$ cat src/rtl/ifetch_unit_pkg.sv
// Shared encodings for the instruction fetch stage:
// PC mux selects, jump kinds and fetch FSM states.
package ifetch_unit_pkg;

    localparam logic [1:0] PC_MUX_SEL_NEWPC  = 2'b00;
    localparam logic [1:0] PC_MUX_SEL_BRANCH = 2'b01;

    localparam logic [1:0] JUMP_NONE = 2'd0;
    localparam logic [1:0] JUMP_J    = 2'd1;
    localparam logic [1:0] JUMP_JR   = 2'd2;

    typedef enum logic {
        FETCH = 1'b0,
        HOLD  = 1'b1
    } fetch_state_e;

    function automatic logic [31:0] br_offset(input logic [15:0] imm);
        return {{14{imm[15]}}, imm, 2'b00};
    endfunction

endpackage

$ cat src/rtl/ifetch_unit_npc.sv
// Combinational next-PC calculator: jr, then j/jal,
// then taken branch, else fall through to pc+4.
module ifetch_unit_npc
    import ifetch_unit_pkg::*;
(
    input  logic [31:0] pc_plus4,
    input  logic [25:0] instr,
    input  logic [1:0]  PC_sel,
    input  logic [1:0]  IsJump,
    input  logic        branch_taken,
    input  logic [31:0] jr_target,
    output logic [31:0] next_pc,
    output logic        misaligned
);

    logic is_jr;
    logic is_j;
    logic is_br;

    // Priority is folded into mutually exclusive selects.
    assign is_jr = (IsJump == JUMP_JR);
    assign is_j  = (IsJump == JUMP_J);
    assign is_br = !is_jr && !is_j && branch_taken
                   && (PC_sel == PC_MUX_SEL_BRANCH);

    always_comb begin
        next_pc = pc_plus4;
        unique case (1'b1)
            is_jr:   next_pc = {jr_target[31:2], 2'b00};
            is_j:    next_pc = {pc_plus4[31:28], instr, 2'b00};
            is_br:   next_pc = pc_plus4 + br_offset(instr[15:0]);
            default: next_pc = pc_plus4;
        endcase
    end

    assign misaligned = is_jr && (jr_target[1:0] != 2'b00);

endmodule

$ cat src/rtl/ifetch_unit.sv
// Instruction fetch stage: PC register, imem req/ready fetch,
// valid/ready hand-off to decode and next-PC commit on accept.
module ifetch_unit
    import ifetch_unit_pkg::*;
#(
    parameter logic [31:0] RESET_PC = 32'h0000_3000
) (
    input  logic        clk,
    input  logic        rst,
    output logic        imem_req,
    output logic [31:0] imem_addr,
    input  logic [31:0] imem_rdata,
    input  logic        imem_ready,
    output logic [31:0] instr,
    output logic        instr_valid,
    input  logic        instr_ready,
    output logic [31:0] pc,
    output logic [31:0] pc_plus4,
    input  logic [1:0]  PC_sel,
    input  logic [1:0]  IsJump,
    input  logic        branch_taken,
    input  logic [31:0] jr_target,
    output logic        addr_err
);

    fetch_state_e state;
    logic [31:0]  next_pc;
    logic         misaligned;

    assign imem_addr = pc;
    assign pc_plus4  = pc + 32'd4;

    ifetch_unit_npc u_npc (
        .pc_plus4     (pc_plus4),
        .instr        (instr[25:0]),
        .PC_sel       (PC_sel),
        .IsJump       (IsJump),
        .branch_taken (branch_taken),
        .jr_target    (jr_target),
        .next_pc      (next_pc),
        .misaligned   (misaligned)
    );

    always_ff @(posedge clk) begin
        if (rst) begin
            state       <= FETCH;
            pc          <= RESET_PC;
            instr       <= 32'd0;
            instr_valid <= 1'b0;
            imem_req    <= 1'b0;
            addr_err    <= 1'b0;
        end else begin
            unique case (state)
                FETCH: begin
                    // First cycle out of reset only raises the request.
                    if (!imem_req) begin
                        imem_req <= 1'b1;
                    end else if (imem_ready) begin
                        instr       <= imem_rdata;
                        imem_req    <= 1'b0;
                        instr_valid <= 1'b1;
                        state       <= HOLD;
                    end
                end
                HOLD: begin
                    if (instr_valid && instr_ready) begin
                        pc          <= next_pc;
                        instr_valid <= 1'b0;
                        imem_req    <= 1'b1;
                        state       <= FETCH;
                        if (misaligned)
                            addr_err <= 1'b1;
                    end
                end
            endcase
        end
    end

endmodule

$ cat config.mk
export PLATFORM = asap7
export DESIGN_NAME = ifetch_unit
export DESIGN_NICKNAME = d
export VERILOG_FILES = /design/src/rtl/ifetch_unit_pkg.sv /design/src/rtl/ifetch_unit_npc.sv /design/src/rtl/ifetch_unit.sv
export SDC_FILE = /design/constraint.sdc
export NUM_CORES = 1
export LEC_CHECK = 0
export ABC_CLOCK_PERIOD_IN_PS = 530
export BUFFER_PORTS_ARGS = -buffer_cell BUFx2_ASAP7_75t_R
export CORE_ASPECT_RATIO = 0.6
export CORE_UTILIZATION = 51
export CORNER = TC
export CTS_BUF_LIST = BUFx8_ASAP7_75t_R BUFx16f_ASAP7_75t_R
export DETAILED_ROUTE_END_ITERATION = 6
export GPL_ROUTABILITY_DRIVEN = 0
export HOLD_SLACK_MARGIN = 10.0
export PLACE_DENSITY = 0.75
export SLEW_MARGIN = 20
export SYNTH_ARGS = -nofsm -noshare
export SYNTH_HDL_FRONTEND = slang
export SYNTH_SLANG_ARGS = --single-unit
$ cat constraint.sdc
# times in ps, capacitances in fF
create_clock -name clk -period 530 [get_ports clk]
set_input_delay 79.5 -clock clk [delete_from_list [all_inputs] [get_ports clk]]
set_output_delay 79.5 -clock clk [all_outputs]
set_load 0.5 [all_outputs]
## Yosys cells after proc, flatten, opt, wreduce, memory -nomap -nowiden

Cells that the tools add are included.

- Register bits after elaboration: 68
- Bits of input ports: 73
- Output and inout port bits: 131
- Word-level logic and storage cells: 40

- Add/subtract/negate cells: 2
- Equal/unequal tests: 6
- Mux-type cells: 13
- Bitwise gates (word level): 1
- Reductions and logical operators: 12

Operators by type and width:

| cell | count |
|---|---|
| 32-bit one-hot mux with 3 select lines | 1 |
| 32-bit by 3-bit adder with 32-bit output, second input constant | 1 |
| 32-bit adder | 1 |
| 1-bit two-way mux | 9 |
| 3-bit AND reduction | 3 |
| 1-bit one-hot mux with 2 select lines | 3 |
| 1-bit logical AND | 5 |
| 2-bit by 1-bit equality test with 1-bit output, second input constant | 2 |
| 2-bit != test, second input constant | 2 |
| 2-bit equality test, second input constant | 1 |
| 1-bit logical NOT | 2 |
| 2-bit by 1-bit != test with 1-bit output, second input constant | 1 |
| 2-bit AND reduction | 1 |
| 2-bit nonzero test | 1 |
| 1-bit NOT | 1 |

## Longest topological paths before layout

Gate-level depths: netlist of the first run.

- Depth after elaboration: 6
- Depth in mapped cells: 15
- Gate-level depth less buffers: 13

## Hierarchy

From an unflattened synthesis of the first run, not the netlist that was laid out.

- Cell total of the unflattened synthesis: 855
- Area total of the unflattened synthesis: 97.263 µm²

By module, submodules not included:

| module | times used | cells each | area each (µm²) | sequential area each (µm²) |
|---|---|---|---|---|
| ifetch_unit | 1 | 415 | 50.243 | 19.829 |
| ifetch_unit_npc | 1 | 440 | 47.020 | 0.000 |

## Worst setup path after synthesis of the first run

OpenSTA, ideal clock, no wires.

- Path type: register to register
- Start point: register pc[2] (netlist: imem_addr[2])
- End point: register pc[29] (netlist: imem_addr[29])
- Arrival: 514.0 ps
- Required time: 523.6 ps
- Path slack: 9.6 ps
- Stages on the path, launching flop included: 16
- Buffers on the path: 2
- Cell sequence: DFFHQNx1 -> BUFx3 -> NOR2x1 -> XNOR2x2 -> INVx1 -> FAx1 -> MAJx2 -> MAJx2 -> OA33x2 -> OA21x2 -> OA211x2 -> BUFx6f -> OR4x1 -> AO32x1 -> OR4x1 -> AO32x1

- Word-level cells in the longest chain between the ends: 3

Ends and longest elaborated chain:

| what | line | text |
|---|---|---|
| start: declaration | ifetch_unit.sv:17 | `output logic [31:0] pc,` |
| start signal: assignment | ifetch_unit.sv:67 | `pc <= next_pc;` |
| 32-bit by 3-bit adder with 32-bit output | ifetch_unit.sv:31 | `assign pc_plus4 = pc + 32'd4;` |
| via pc_plus4[4] | ifetch_unit.sv:18 | `output logic [31:0] pc_plus4,` |
| 32-bit adder | ifetch_unit_npc.sv:31 | `is_br: next_pc = pc_plus4 + br_offset(instr[15:0]);` |
| 32-bit one-hot mux with 3 select lines | ifetch_unit_npc.sv:28 | `unique case (1'b1)` |

The timed path passes the listed nets, and every way through them passes these cells.
A chain may end at the register's enable or synchronous reset.

## Worst setup path in the final report of the first run

- Start point: register pc[2] (netlist: imem_addr[2])
- End point: register pc[26] (netlist: imem_addr[26])

- Word-level cells in the longest chain between the ends: 3

Ends and longest elaborated chain:

| what | line |
|---|---|
| 32-bit by 3-bit adder with 32-bit output * | ifetch_unit.sv:31 |
| 32-bit adder | ifetch_unit_npc.sv:31 |
| 32-bit one-hot mux with 3 select lines * | ifetch_unit_npc.sv:28 |

Every way passes the cells marked *; elsewhere a longest branch is shown, timed or not.

==> results.json, run 1 <==
{
  "crit_type": "flop to flop",
  "grt_pass1_wl_um": 4443,
  "cp_data_arrival_time_ps": 567,
  "critical_path.most_common_cell": "OR3x1",
  "cts_htree_levels": 3,
  "grtUsageTotal_pct": 13.86,
  "r2r_cells": 11,
  "wl_per_cell_um": 2.720,
  "drt_iter0_markers": 305,
  "holdCritStartpoint": "imem_rdata[1]",
  "rsz0062_at_grt": "true",
  "yosysSeqAreaShare_pct": 19.29,
  "nFillCells": 1063,
  "finalSetupTns_ps": 0,
  "core_area_sq_um": 189.4,
  "crit_chain": "OR4x2, OR3x1, OA21x2, OA221x2, AND5x1, OA211x2, OR3x1, AO221x2, XNOR2x2, AO21x1, AND3x1",
  "power_uw": 449.9,
  "ant_nets": 0,
  "ys_types": 50,
  "drc": 0,
  "final_nets": 1105,
  "numCtsBuffers": 9,
  "fp.dieW_um": 20.06,
  "die_y_um": 12.84,
  "clock-root-buffer": "BUFx8",
  "cts.sinks": 66,
  "die_area_sq_um": 257.4,
  "setup_viol": 0,
  "reg2reg_slack_ps": 5,
  "leakagePower_uw": 0.1223,
  "synth_comb_area_leader": "compound AO/OA/AOI/OAI gates",
  "ys.flop_type": "DFFHQNx1",
  "ioPinCount": 204,
  "timing.fmax_ghz": 1.906,
  "status": "finished clean",
  "cpPeakStageDelay_ps": 69,
  "synth-seq-cells": 66,
  "synth_xor_area_share_pct": 8.387,
  "start_kind": "flop",
  "required_ps": 573,
  "clkTransAtPathRegs_ps": 19,
  "first_global_vias": 8035,
  "fin_skew_ps": 4.327,
  "hold-path-endpoint": "instr[1]",
  "drt-total-wl_um": 3030,
  "worstSkewPairLatency_ps": 56,
  "power_density_nw_per_um2": 3847,
  "finalHoldViolations": 0,
  "drive_gt1_share_pct": 48.07,
  "max_cap_violations": 0,
  "worst_pin_slew_ps": 200.6,
  "cts_tree": "done",
  "syn_avg_cell_area_sq_um": 0.1159,
  "cts_hold_buf": 0,
  "clockBufferDepth": 2,
  "min_path_type": "primary input to flop",
  "hold_slack_ps": 53.67,
  "grt_max_degree": 57,
  "antenna_cells": 0,
  "worstReg2RegStart": "imem_addr[2]",
  "synth-async-reset-ratio_pct": 0,
  "numPortBuffers": 197,
  "route.vias.total": 9309,
  "syn_area_sq_um": 99.79,
  "cp_max_fo": 10,
  "drv_slew": 0,
  "fin_util_pct": 61.75,
  "final_cells": 1114,
  "synth_compound_area_share_pct": 33.01,
  "rr_endpoint": "imem_addr[26]",
  "period_share_pct": 98.97,
  "syn_to_final_growth_pct": 17.18,
  "dp.cells": 1086,
  "synth_warnings": 1,
  "synth_fa_ha_area_share_pct": 1.257,
  "grt_overflow": 0,
  "dp_hpwl_um": 2376,
  "synth-simple-area-share_pct": 25.61,
  "min_path_cells": 2,
  "netlist_instances": 861,
  "critPathSlowestCell": "DFFHQNx1",
  "period_needed_ps": 524.5,
  "cp-end-kind": "flop",
  "dr.pass1.iters": 4,
  "avgViaCountPerCell": 8.356,
  "ir_worst_vdd_uv": 1826,
  "fp-row-count": 39,
  "start_util_pct": 52.70,
  "max_slew_margin_pct": 37.30
}
## cell type report
type	instances	area, sq um	share of cell area [%]
clock buffer	12	2.537	2.170
clock inverter	4	0.3937	0.3367
inverter	102	4.578	3.915
multi-input combinational	591	68.16	58.29
sequential	66	19.26	16.47
tap	78	2.274	1.945
tie	6	0.2624	0.2244
timing repair buffer	255	19.46	16.65
## cells in the final DEF (no fill, tap or decap), types with 5 or more instances in the layout
cell type	instances
XOR2x2	9
OR4x1	20
INVx2	6
AND3x1	23
BUFx8	9
AOI22x1	6
AO221x1	36
AND4x1	16
OA211x2	61
BUFx3	57
TIELOx1	6
MAJx2	8
OR3x1	42
AND5x1	5
AND2x2	28
OA21x2	28
NAND2x1	58
BUFx2	197
AO32x1	6
XNOR2x2	41
NOR2x1	30
AOI21x1	15
AOI211x1	12
NOR3x1	10
AO21x1	60
INVx1	96
OAI21x1	12
OA31x2	10
NAND3x1	8
OR2x2	17
DFFHQNx1	65
## metrics by stage
| stage | setup slack [ps] | instance area (sq um) |
|---|---|---|
| CTS | 0.7525 | 115.9 |
| global route | -0.9898 | 116.9 |
| floorplan | 9.616 | 100.0 |
| global placement | 8.217 | 112.9 |
| detailed placement | 0.7862 | 112.9 |
| finish | 5.466 | 116.9 |
## metal layers
metal	wire (um)	share of wire (%)	GRT usage, %	vias up
M7	0	0	0	-
M6	0	0	0	0
M5	72	2.4	2.253	0
M4	715	24	10.34	123
M3	1125	37	21.52	1004
M2	1116	37	34.56	4813
M1	-	-	-	3369
## where the power goes
group          leakage [uW]  switching, uW  internal [uW]  total, uW
combinational         0.103           56.3           55.2        112
clock               0.00417           69.6            100        170
sequential           0.0147           9.81            159        168
total                 0.122            136            314        450
## synth_stat cells (10+ instances only)
| cell | n | area [sq um] |
|---|---|---|
| AND2x2 | 28 | 2.449 |
| AND3x1 | 23 | 2.012 |
| AND4x1 | 16 | 1.633 |
| AO21x1 | 61 | 5.336 |
| AO221x1 | 37 | 5.395 |
| AOI211x1 | 12 | 2.100 |
| AOI21x1 | 15 | 1.750 |
| BUFx2 | 88 | 6.415 |
| DFFHQNx1 | 66 | 19.25 |
| INVx1 | 97 | 4.243 |
| NAND2x1 | 58 | 5.074 |
| NOR2x1 | 30 | 2.624 |
| NOR3x1 | 10 | 1.604 |
| OA211x2 | 61 | 7.115 |
| OA21x2 | 28 | 2.858 |
| OA31x2 | 10 | 2.187 |
| OAI21x1 | 12 | 1.400 |
| OR2x2 | 17 | 1.487 |
| OR3x1 | 43 | 3.762 |
| OR4x1 | 20 | 2.041 |
| XNOR2x2 | 41 | 6.576 |
## worst max path at each step
stage	slack, ps	startpoint	cells past startpoint	to
after CTS	0.8	imem_addr[2]	14	imem_addr[29]
after detailed placement	0.8	imem_addr[2]	14	imem_addr[29]
after global routing	-1	imem_addr[2]	8	pc_plus4[30]
after global placement	8	imem_addr[2]	14	imem_addr[29]
after floorplan	10	imem_addr[2]	15	imem_addr[29]
final	5	imem_addr[2]	11	imem_addr[26]
## flip-flops by register name, summed over array words and instances, names as in the netlist
register	cells
addr_err	1
instr	32
state	1
instr_valid	1
imem_addr	30
imem_req	1
## critical path, delay by kind of cell, from the launching register on
| family | cells | cell delay (ps) |
|---|---|---|
| XOR/XNOR | 1 | 33 |
| AO/OA/AOI/OAI | 5 | 189 |
| flip-flops | 1 | 69 |
| AND/OR/NAND/NOR | 5 | 216 |
## cells by family (layout without fill, tap and decap cells)
logic type	count (synthesis)	count (layout)
xor gates and xnor gates	52	52
adders and majority gates	9	9
and+or+nand+nor	265	265
other	1	6
DFF	66	66
buffers and inverters	203	373
AOI/OAI and AO/OA	265	265
## what timing repair did
item | 4_1_cts | 5_1_grt
gates resized for setup | 1 | 4
pin swaps | 3 | 12
setup buffers | 1 | 11
setup endpoints to repair | 3 | 8
Power figures use the tool's default switching activity.
==> inputs of run 2 (changes only) <==
- CELL_PAD_IN_SITES_DETAIL_PLACEMENT: not set -> 0
- CELL_PAD_IN_SITES_GLOBAL_PLACEMENT: not set -> 2
- CORE_UTILIZATION: 51 -> 34
- PLACE_DENSITY: 0.75 -> 0.81
==> results.json, run 2 (synthesized netlist as in run 1, its figures left out) <==
{
  "cp_max_fo": 8,
  "wl_m4_um": 565,
  "status": "finished clean",
  "final_nets": 1104,
  "drc": 0,
  "min_path_type": "primary input to flop",
  "grt_pass1_wl_um": 4789,
  "numCtsBuffers": 9,
  "antenna_cells": 0,
  "mostFrequentLayoutCells": "BUFx2, INVx1, DFFHQNx1",
  "final_common_cell": "BUFx2",
  "fp.dieW_um": 24.12,
  "dp_hpwl_um": 2629,
  "cts_hold_buf": 0,
  "fin_skew_ps": 4.270,
  "ir_worst_vdd_uv": 1509,
  "max_slew_margin_pct": 32.74,
  "clockBufferDepth": 2,
  "drt_iter0_markers": 254,
  "fin_util_pct": 41.13,
  "cp-end-kind": "output pin",
  "regArea_sq_um": 19.27,
  "multi_input_area_sq_um": 68.41,
  "final_cells": 1131,
  "route.m3.wl_um": 1219,
  "ioPinCount": 204,
  "largest_reg_flops": 32,
  "start_util_pct": 34.86,
  "nFillCells": 1555,
  "required_ps": 451,
  "finalHoldViolations": 0,
  "crit_type": "flop to output pin",
  "dr.pass1.iters": 4,
  "syn_to_final_growth_pct": 17.99,
  "fp-row-count": 48,
  "drive_gt1_share_pct": 47.83,
  "cts_htree_levels": 3,
  "clock-root-buffer": "BUFx8",
  "route.vias.total": 9276,
  "power_density_nw_per_um2": 3887,
  "hold_slack_ps": 52.74,
  "clkTransAtPathRegs_ps": 16,
  "grt_overflow": 0,
  "finalSetupTns_ps": 0,
  "grt_max_degree": 47,
  "numPortBuffers": 197,
  "setup_viol": 0,
  "worstSkewPairLatency_ps": 57,
  "leakagePower_uw": 0.1226,
  "ant_nets": 0,
  "first_global_vias": 7944,
  "timing.fmax_ghz": 1.912,
  "power_uw": 457.7,
  "die_y_um": 15.27,
  "dp.cells": 1102,
  "cts.sinks": 66,
  "start_kind": "flop",
  "cp_data_arrival_time_ps": 443,
  "period_needed_ps": 523.0,
  "reg2reg_slack_ps": 7,
  "core_area_sq_um": 286.2,
  "wl_m2_um": 1518,
  "rsz0062_at_grt": "false",
  "worst_pin_slew_ps": 215.2,
  "max_cap_violations": 0,
  "top_register": "instr",
  "grtUsageTotal_pct": 10.74,
  "avgViaCountPerCell": 8.202,
  "period_share_pct": 98.67,
  "drt-total-wl_um": 3408,
  "die_area_sq_um": 368.3,
  "drv_slew": 0,
  "cts_tree": "done",
  "wl_per_cell_um": 3.013
}
==> run 2: worst max-delay path, stage by stage, from the launching register on <==
cell and delay [ps]:
DFFHQNx1 61, OR4x2 64, OR3x2 54, OR5x1 64
OR2x2 33, OR3x1 40, NAND2x1 27, INVx1 17
BUFx2 22
==> run 2: worst paths after layout <==
path | cells after the start | startpoint | endpoint
setup / recovery | 8 | imem_addr[2] | pc_plus4[30]
hold / removal | 2 | imem_rdata[15] | instr[15]
setup reg to reg | 12 | imem_addr[6] | imem_addr[30]
hold reg to reg | 2 | addr_err | addr_err
==> run 2: layout make-up <==
class | count | area share [%]
Multi-Input combinational cell | 593 | 58.11
Timing Repair Buffer | 252 | 16.43
Sequential cell | 66 | 16.37
Inverter | 102 | 3.889
Clock buffer | 13 | 2.427
Tap cell | 96 | 2.378
Tie cell | 6 | 0.2229
Clock inverter | 3 | 0.1734
==> run 2: metal layers <==
| layer | GRT usage [%] | share of wire, % | vias to the layer above |
|---|---|---|---|
| M3 | 15.50 | 36 | 766 |
| M6 | 0 | 0 | 0 |
| M5 | 2.298 | 3.1 | 0 |
| M2 | 28.21 | 45 | 5015 |
| M1 | - | - | 3371 |
| M4 | 7.202 | 17 | 124 |
| M7 | 0 | 0 | - |
==> run 2: timing repair <==
action	in CTS	in global routing
pin swaps	4	7
gates cloned	0	2
setup endpoints to repair	3	6
setup buffers	4	7
resized for setup	2	3
==> run 2: through the flow <==
stage | area [sq um] | setup slack [ps]
5_1_grt | 117.7 | 0.9802
6_report | 117.7 | 7.037
3_5_place_dp | 113.4 | -11.24
2_1_floorplan | 100.0 | 9.616
4_1_cts | 116.8 | 4.293
3_3_place_gp | 113.4 | -3.194
==> run 2: power breakdown <==
group,switching (uW),leakage (uW),internal [uW]
Sequential,9.50,0.0147,159
Combinational,56.9,0.103,54.8
Clock,67.2,0.00440,111
==> inputs of run 3 (changes only) <==
- ABC_AREA: not set -> 1
- CORE_UTILIZATION: 34 -> 33
- PLACE_DENSITY: 0.81 -> 0.86
==> results.json, run 3 <==
{
  "finalSetupTns_ps": 0,
  "antenna_cells": 0,
  "drv_slew": 0,
  "mostFrequentLayoutCells": "BUFx2, INVx1, OA21x2",
  "status": "finished clean",
  "leakagePower_uw": 0.1232,
  "worstSetupEndpoint": "imem_addr[30]",
  "dr.pass1.iters": 5,
  "fp-row-count": 51,
  "ys.flop_type": "DFFHQNx1",
  "crit_chain": "NOR2x1, NAND2x1, NOR2x2, BUFx3, AOI21x1, NOR2x1, XOR2x2, NAND2x1, NOR2x1, AOI21x1, NOR2x1, NAND2x1, NAND3x1, AND2x2, NOR2x1, OAI21x1, AOI21x1",
  "rsz0062_at_grt": "false",
  "drc": 0,
  "start_kind": "flop",
  "finalHoldViolations": 0,
  "setup_slack_ps": 17.97,
  "ant_nets": 0,
  "drive_gt1_share_pct": 39.01,
  "core_area_sq_um": 320.5,
  "netlist_instances": 990,
  "synth_top_area_share_pct": 17.88,
  "fp.dieW_um": 25.31,
  "postCtsSetupBuffers": 0,
  "numCtsBuffers": 9,
  "grt_pass1_wl_um": 5135,
  "ioPinCount": 204,
  "cpPeakStageDelay_ps": 69,
  "cp_max_fo": 6,
  "final_common_cell": "BUFx2",
  "numPortBuffers": 197,
  "grt_overflow": 0,
  "netlist_top_cells_area": "DFFHQNx1, OA21x2, NOR2x1, NAND2x1, AOI21x1",
  "cp-startpoint": "imem_addr[6]",
  "drt-total-wl_um": 3590,
  "synth-seq-cells": 66,
  "syn_avg_cell_area_sq_um": 0.1087,
  "largest_reg_flops": 32,
  "worstSkewPairLatency_ps": 58,
  "worstReg2RegStart": "imem_addr[6]",
  "max_cap_violations": 0,
  "die_area_sq_um": 404.7,
  "period_needed_ps": 512.0,
  "cts_hold_buf": 0,
  "dp_hpwl_um": 2891,
  "grtUsageTotal_pct": 10.48,
  "start_util_pct": 33.58,
  "synth-async-reset-ratio_pct": 0,
  "power_density_nw_per_um2": 3634,
  "clock-root-buffer": "BUFx8",
  "critical_path.most_common_cell": "NOR2x1",
  "setup_viol": 0,
  "ys_types": 36,
  "timing.fmax_ghz": 1.953,
  "r2r_cells": 17,
  "grt_max_degree": 49,
  "required_ps": 572,
  "cp_data_arrival_time_ps": 554,
  "clockBufferDepth": 2,
  "ir_worst_vdd_uv": 1709,
  "cts_htree_levels": 3,
  "worst_pin_slew_ps": 227.6,
  "reg2reg_slack_ps": 18,
  "yosys.area.top_type": "DFFHQNx1",
  "syn_to_final_growth_pct": 15.80,
  "cp-end-kind": "flop",
  "dp_worst_setup_slack_ps": 31.74,
  "yosysSeqAreaShare_pct": 17.88,
  "drt_iter0_markers": 146,
  "synth_warnings": 1,
  "final_nets": 1225,
  "avgViaCountPerCell": 7.706,
  "syn_area_sq_um": 107.6,
  "synth_common_cells": "INVx1, OA21x2, NOR2x1",
  "critPathSlowestCell": "DFFHQNx1",
  "top_register": "instr",
  "yosysMostFrequentCell": "INVx1",
  "cts_tree": "done",
  "fin_skew_ps": 3.946,
  "route.vias.total": 9694,
  "rr_endpoint": "imem_addr[30]",
  "first_global_vias": 8281,
  "period_share_pct": 96.61,
  "cts_resized": 0,
  "cts.sinks": 66,
  "max_slew_margin_pct": 28.89,
  "die_y_um": 15.99,
  "min_path_type": "primary input to flop",
  "wl_per_cell_um": 2.854,
  "crit_type": "flop to flop",
  "clkTransAtPathRegs_ps": 17
}
## run 3: changes by cell type after synthesis, sizes merged, moves of 17 or more
cell,before,now
INV,102,158
NOR2,30,121
AOI21,15,68
OR4,21,0
OA211,61,10
XOR2,9,27
OAI21,12,66
OR3,44,8
NAND2,59,107
AO221,37,15
NAND3,8,25
XNOR2,43,2
OA21,28,108
BUF,101,76
## run 3: worst min path at each step
stage | startpoint | to | slack, ps | cells after the start
floorplan | imem_req | imem_req | 65 | 2
global placement | imem_req | imem_req | 67 | 2
detailed placement | imem_req | imem_req | 68 | 2
CTS | imem_rdata[1] | instr[1] | 42 | 2
global route | imem_rdata[6] | instr[6] | 41 | 2
finish | imem_rdata[14] | instr[14] | 44 | 2
## run 3: cells by family after synthesis
logic type,Yosys count,synth area share [%]
other cells,1,0.04064
simple gates,312,29.16
compound gates,345,36.26
buf+inv,234,11.91
xor+xnor,29,4.322
flops,66,17.88
fa+ha+maj,3,0.4335
## run 3: worst max-delay path, delay by kind of cell (launching register included)
family          cells  cell delay, ps
compound gates      4              71
simple gates       11             271
flops               1              69
xor+xnor            1              47
buf+inv             1              31
## run 3: through the flow
step	hold WS (ps)	total power [uW]	utilization (%)	cells	instance area, sq um
2_1_floorplan	65.19	255.4	-	995	107.8
3_3_place_gp	67.05	287.2	37.97	1242	121.7
3_5_place_dp	67.80	287.4	37.97	1242	121.7
4_1_cts	42.32	455.0	38.88	1258	124.6
5_1_grt	40.90	465.0	38.88	1258	124.6
6_report	44.17	452.9	38.88	1258	124.6
## run 3: power by group
group	leakage, uW	switching (uW)	total [uW]	internal [uW]
Combinational	0.104	67.5	118	50.8
Clock	0.00417	70.0	170	100
Sequential	0.0146	5.14	164	159
Total	0.123	143	453	310
## run 3: area by class of cell
class | count | area [sq um]
Sequential cell | 66 | 19.25
Timing Repair Buffer | 221 | 16.64
Clock inverter | 4 | 0.3937
Fill cell | 1716 | 195.9
Clock buffer | 12 | 2.537
Multi-Input combinational cell | 689 | 75.51
Inverter | 158 | 7.057
Tie cell | 6 | 0.2624
Tap cell | 102 | 2.974
## run 3: per-layer routing
metal | up-vias | routed length (um) | track usage (%) | share of wire, %
M2 | 5301 | 1633 | 28.32 | 45
M7 | - | 0 | 0 | 0
M4 | 137 | 432 | 3.748 | 12
M1 | 3536 | - | - | -
M6 | 0 | 2 | 0 | 0.056
M3 | 718 | 1416 | 17.16 | 39
M5 | 2 | 106 | 2.302 | 3.0
